`src/rtl/rename_free_list_pkg.sv`:
```
// Shared types and sizing for the physical-register free list.
// Latency: n/a (types and constants only).
// Backpressure: n/a.
package rename_free_list_pkg;

  localparam int NUM_PHYS        = 64;
  localparam int NUM_ARCH        = 32;
  localparam int MAX_IDS         = 32;
  localparam int FREE_LIST_DEPTH = NUM_PHYS - NUM_ARCH;

  localparam int PW = $clog2(NUM_PHYS);
  localparam int IW = $clog2(MAX_IDS);
  // Pointers carry one extra wrap bit so full and empty are distinguishable.
  localparam int DW = $clog2(FREE_LIST_DEPTH) + 1;
  localparam int AW = DW - 1;

  typedef logic [PW-1:0] phys_addr_t;
  typedef logic [IW-1:0] id_t;
  typedef logic [DW-1:0] fl_ptr_t;
  typedef logic [AW-1:0] fl_addr_t;

  typedef enum logic {
    FL_INIT = 1'b0,
    FL_RUN  = 1'b1
  } fl_state_t;

  // RAM index of a wrapped pointer: drop the wrap bit.
  function automatic fl_addr_t fl_index(input fl_ptr_t ptr);
    return ptr[AW-1:0];
  endfunction

  // Full when the RAM indices match but the wrap bits differ.
  function automatic logic fl_is_full(input fl_ptr_t tail, input fl_ptr_t head);
    return (fl_index(tail) == fl_index(head)) && (tail[DW-1] != head[DW-1]);
  endfunction

endpackage

```
`src/rtl/rename_free_list_ram.sv`:
```
// Free-list storage: DEPTH x PW, one synchronous write port, one async read port.
// Latency: write visible on rdata the cycle after we; read is combinational.
// Backpressure: none, accepts a write every cycle.
module rename_free_list_ram
  import rename_free_list_pkg::*;
(
  input  logic          clk,
  input  logic          we,
  input  logic [AW-1:0] waddr,
  input  logic [PW-1:0] wdata,
  input  logic [AW-1:0] raddr,
  output logic [PW-1:0] rdata
);

  phys_addr_t mem [FREE_LIST_DEPTH];

  // Single write port; no reset so it maps onto distributed RAM.
  always_ff @(posedge clk) begin
    if (we) begin
      mem[waddr] <= wdata;
    end
  end

  assign rdata = mem[raddr];

endmodule

```
`src/rtl/rename_free_list.sv`:
```
// Physical-register free list: hands free regs to decode, recycles displaced regs at retire.
// Latency: retired reg visible on alloc_phys next cycle (same cycle when RENAME_FREE_LIST_BYPASS_EN is defined).
// Backpressure: alloc_valid low when empty or initialising; decode must not consume then.
module rename_free_list
  import rename_free_list_pkg::*;
(
  input  logic          clk,
  input  logic          rst,
  input  logic          fetch_flush,
  input  logic          decode_alloc,
  input  logic [IW-1:0] decode_id,
  input  logic [PW-1:0] decode_prev_phys,
  output logic [PW-1:0] alloc_phys,
  output logic          alloc_valid,
  input  logic          issue_with_rd,
  input  logic          retire_valid,
  input  logic [IW-1:0] retire_id,
  output logic [DW-1:0] free_count,
  output logic          init_done
);

  fl_state_t  state;
  fl_addr_t   init_cnt;
  fl_ptr_t    spec_head;
  fl_ptr_t    issued_head;
  fl_ptr_t    tail;
  fl_ptr_t    issued_head_next;

  phys_addr_t prev_table [MAX_IDS];
  phys_addr_t retire_phys;
  phys_addr_t ram_rdata;

  logic       running;
  logic       list_empty;
  logic       list_full;
  logic       pop;
  logic       push;

  logic       ram_we;
  fl_addr_t   ram_waddr;
  phys_addr_t ram_wdata;

  localparam fl_addr_t INIT_LAST = fl_addr_t'(FREE_LIST_DEPTH - 1);

  assign running    = (state == FL_RUN);
  assign list_empty = (tail == spec_head);
  assign list_full  = fl_is_full(tail, spec_head);

  // Register displaced by the retiring instruction, recorded when it decoded.
  assign retire_phys = prev_table[retire_id];

  // Offer the head entry; a retire into an empty list may be forwarded when bypass is built in.
  always_comb begin
    alloc_valid = running & ~list_empty;
    alloc_phys  = running ? ram_rdata : '0;
`ifdef RENAME_FREE_LIST_BYPASS_EN
    if (running && list_empty && retire_valid) begin
      alloc_valid = 1'b1;
      alloc_phys  = retire_phys;
    end
`endif
  end

  // A flush squashes the decode in the same cycle; retire pushes are never squashed.
  assign pop  = running & decode_alloc & ~fetch_flush & alloc_valid;
  assign push = running & retire_valid;

  // Rollback target must include an issue happening in the flush cycle itself.
  assign issued_head_next = issued_head + fl_ptr_t'(running & issue_with_rd);

  assign free_count = running ? fl_ptr_t'(tail - spec_head) : '0;

  // During INIT the RAM is filled with the non-architectural registers; afterwards only retire writes.
  always_comb begin
    ram_we    = 1'b0;
    ram_waddr = fl_index(tail);
    ram_wdata = retire_phys;
    if (!rst) begin
      if (running) begin
        ram_we = push;
      end else begin
        ram_we    = 1'b1;
        ram_waddr = init_cnt;
        ram_wdata = phys_addr_t'(NUM_ARCH) + phys_addr_t'(init_cnt);
      end
    end
  end

  rename_free_list_ram u_ram (
    .clk   (clk),
    .we    (ram_we),
    .waddr (ram_waddr),
    .wdata (ram_wdata),
    .raddr (fl_index(spec_head)),
    .rdata (ram_rdata)
  );

  // Init/run state machine owning all three pointers and the init_done flag.
  always_ff @(posedge clk) begin
    if (rst) begin
      state       <= FL_INIT;
      init_cnt    <= '0;
      spec_head   <= '0;
      issued_head <= '0;
      tail        <= '0;
      init_done   <= 1'b0;
    end else begin
      case (state)
        FL_INIT: begin
          init_cnt <= init_cnt + fl_addr_t'(1);
          if (init_cnt == INIT_LAST) begin
            // Every non-architectural register is now free: list starts full.
            tail      <= fl_ptr_t'(FREE_LIST_DEPTH);
            init_done <= 1'b1;
            state     <= FL_RUN;
          end
        end
        FL_RUN: begin
          issued_head <= issued_head_next;
          if (fetch_flush) begin
            spec_head <= issued_head_next;
          end else if (pop) begin
            spec_head <= spec_head + fl_ptr_t'(1);
          end
          if (push) begin
            tail <= tail + fl_ptr_t'(1);
          end
        end
        default: begin
          state <= FL_INIT;
        end
      endcase
    end
  end

  // Remember which register each decoding instruction displaces, for recycling at retire.
  always_ff @(posedge clk) begin
    if (pop) begin
      prev_table[decode_id] <= decode_prev_phys;
    end
  end

  // Protocol checks on the decode/issue/retire interfaces.
  always_ff @(posedge clk) begin
    if (!rst && running) begin
      a_pop_when_valid : assert (!(decode_alloc && !alloc_valid))
        else $error("decode_alloc while no free register is offered");
      a_issue_behind_spec : assert (!(issue_with_rd && (issued_head == spec_head)))
        else $error("issue_with_rd with no outstanding allocation");
      a_push_not_full : assert (!(retire_valid && list_full))
        else $error("retire push into a full free list");
    end
  end

endmodule

```
`config.mk`:
```
export PLATFORM = asap7
export DESIGN_NAME = rename_free_list
export DESIGN_NICKNAME = d
export VERILOG_FILES = /design/src/rtl/rename_free_list_pkg.sv /design/src/rtl/rename_free_list_ram.sv /design/src/rtl/rename_free_list.sv
export SDC_FILE = /design/constraint.sdc
export NUM_CORES = 1
export LEC_CHECK = 0
export ABC_CLOCK_PERIOD_IN_PS = 370
export BUFFER_PORTS_ARGS = -buffer_cell BUFx4_ASAP7_75t_R
export CAP_MARGIN = 15
export CORE_MARGIN = 3
export CORE_UTILIZATION = 30
export CORNER = TC
export DETAILED_ROUTE_END_ITERATION = 8
export PLACE_DENSITY_LB_ADDON = 0.1
export SLEW_MARGIN = 40
export SYNTH_ARGS = -nofsm -noshare
export SYNTH_HDL_FRONTEND = slang
export SYNTH_SLANG_ARGS = --single-unit
export TNS_END_PERCENT = 5
```
`constraint.sdc`:
```
# times in ps, capacitances in fF
create_clock -name clk -period 370 [get_ports clk]
set_input_delay 37 -clock clk [delete_from_list [all_inputs] [get_ports clk]]
set_output_delay 37 -clock clk [all_outputs]
set_load 2 [all_outputs]
```
==> run metrics <==
Max Fclk 2200 MHz; Root Buffer BUFx8; vias in the first global route roughly 19000; Starting Density 30.4%; final WL 8420 um; total of max-cap violations 0; compound-cell area share of the yosys netlist a little over a quarter; NumNets Final 2480; die area roughly 1400 sq um; Syn Nets 2448; worst vdd ir between 4000 and 5000 uV; crit path launch type flip-flop; CORE AREA roughly 1000 sq um; Final Cycle Share 123%; simple-gate share of the synthesized area approximately a quarter; DRT Pass-1 Iters 4; worst skew pair latency 102 ps; worst hold start decode_id[3]; DR vias 21700; worst endpoint required time 333 ps; kind of critical path flip-flop to output port; setup tns final -579 ps; endpoints failing hold 0; Avg Cell Area, Syn 0.127 sq um; top post-synthesis cells by area DFFHQNx1 39%, NAND2x1 11%, AO21x1 7.2%; largest net degree at the start of global routing 34; hold crit path type primary input to flip-flop; Via-to-Cell Ratio approximately 8; Netlist cell types 48; Critical Path Sink Type output port; Reg2Reg Depth 5; YS warnings 1; Synth async-reset ratio 0%; site row count 117; combinational family with the most area after synthesis compound AO/OA/AOI/OAI gates; CP arrival between 400 and 500 ps; Worst-path clk slew 18 ps; drt initial violations 442; port bufs 35; relative slew slack between 60% and 70%; status finished, violations left; gr usage total around 6.7%; ANT cells 0; TritonCTS clock tree built; RSZ-0062 raised after global routing true; r2r startpoint spec_head[5]; Pins Over Slew Limit 0; most frequent cells in the layout 411 x DFFHQNx1, 399 x NAND2x1, 251 x AO21x1; commonest non-fill, non-tap cell in the layout DFFHQNx1; first-pass GRT wire length 12100 um; CTS sink count a little over 400; Synth area leader DFFHQNx1; Worst-Margin Slew 127 ps; xor and xnor area share after synthesis 1.10%; WHS Endpoint prev_table[16][0]; final worst slack -85.2 ps; gp weighted congestion 0.578; die width 38.0 um; synthesis-to-finish area growth 8.39%; DRT antenna net count 0; P per Cell Area roughly 9300 nW/um^2; H-tree levels 1; Synth Instances 2425; I/O pins 36; skew final around 12 ps; Hold Crit Depth 4; Adder-Cell Fraction of Synth Area 0.152%; Die Height 38.0 um; FF+latch count, synth 414; RR Endpoint prev_table[9][3]; post-synth top area share between 30 and 40%; setup slack, reg-to-reg around 13 ps; Most used DFF post-synth DFFHQNx1; Tmin final roughly 460 ps; CTS buffer count 26; fraction of layout cells with a size suffix above 1 about a third; hpwl dp 5910 um; failing checks negative setup slack; deepest clock path buffer count 3; Wirelength per Cell 3.04 um; number of remaining DRC errors 0; hold_ws 7.32 ps; Crit Path Max Fanout 19; Mapped Area slightly above 300 sq um; Leak Pwr 326 nW; gr ovfl total 0; post-synthesis sequential area ratio approximately two fifths; Final Setup Violations 10
[layer usage]
| layer | part of all wire, % | wire (um) | GRT usage (%) | vias up |
|---|---|---|---|---|
| M7 | 0 | 0 | 0 | - |
| M6 | 0 | 0 | 0 | 0 |
| M5 | 1.5 | 123 | 0.836 | 0 |
| M4 | 5.9 | 498 | 1.24 | 84 |
| M3 | 46 | 3840 | 13.0 | 812 |
| M2 | 47 | 3950 | 17.6 | 12500 |
| M1 | - | - | - | 8340 |
[worst max-delay path: stages, from the launching register on]
cell and delay [ps]:
DFFHQNx3 82, BUFx12f 28, BUFx6f 26, OA211x2 39, AO21x1 26, AO21x1 22
AO21x1 23, OA211x2 33, BUFx4 29
[worst max path at each step]
stage	endpoint	slack (ps)	depth (start not counted)
floorplan	prev_table[11][2]	34	9
global placement	alloc_phys[1]	7	8
detailed placement	alloc_phys[2]	11	9
CTS	alloc_phys[2]	-94	9
global route	alloc_phys[3]	-104	9
finish	alloc_phys[2]	-85	8
[per-stage QoR]
step / utilization, % / instances / total power [mW] / worst slack (ps) / instance area [sq um]
4_1_cts: 33.0 / 2768 / 3.13 / -93.8 / 332
5_1_grt: 33.0 / 2769 / 3.19 / -104 / 333
6_report: 33.0 / 2769 / 3.10 / -85.2 / 333
3_3_place_gp: 31.6 / 2699 / 2.05 / 6.72 / 318
2_1_floorplan: - / 2425 / 1.97 / 33.8 / 307
3_5_place_dp: 31.6 / 2699 / 2.05 / 10.8 / 318
[synthesized netlist by cell type, types with 2 or more instances]
library cell / n
AO32x1: 2
AO211x2: 2
AO33x2: 17
OA211x2: 153
AND5x2: 2
BUFx3: 29
MAJx2: 2
OR4x1: 26
OR2x2: 10
AO21x2: 14
OA22x2: 15
NAND2x1: 401
AOI221x1: 9
AND5x1: 3
AO22x2: 39
XNOR2x2: 13
OR3x1: 79
AND4x2: 2
XOR2x2: 8
AOI22x1: 18
AO221x1: 3
NOR2x1: 118
DFFHQNx1: 414
BUFx2: 143
AND4x1: 21
BUFx4f: 6
OAI21x1: 9
AOI211x1: 2
AND2x2: 94
INVx2: 2
OA21x2: 214
OR5x1: 6
AOI21x1: 5
INVx1: 194
AO21x1: 251
AND3x1: 54
AO22x1: 18
BUFx6f: 16
AO31x2: 2
[power by group]
group          internal [mW]  total (mW)  switching (mW)
Clock                  0.585        1.09           0.507
Combinational          0.254       0.473           0.219
Sequential              1.48        1.54          0.0583
Total                   2.32        3.10           0.784
[kinds of logic after synthesis]
logic type / after synthesis
and+or+nand+nor: 820
buffers and inverters: 392
DFF: 414
xor gates and xnor gates: 21
adders and majority gates: 3
AOI/OAI and AO/OA: 775
[registers in the layout, summed over array words and instances (netlist names), named ones only]
name	flops
prev_table	192
u_ram.mem	192
issued_head	6
spec_head	6
tail	6
init_cnt	5
init_done	1
running	1
[layout make-up]
cell class	count	area, sq um
clock buffer	41	10.3
clock inverter	6	1.01
fill	4700	675
inverter	197	8.78
multi-input combinational	1619	162
sequential	414	121
tap	293	8.54
timing repair buffer	199	21.8
[repair_timing]
item | 4_1_cts | 5_1_grt
hold buffers | 15 | 0
cloned | 2 | 0
hold endpoints to repair | 159 | 0
endpoints found under the setup margin | 11 | 21
resized for setup | 26 | 4
pin swaps | 4 | 2
setup buffers | 5 | 1
No activity file was read; power rests on OpenSTA's default activity.
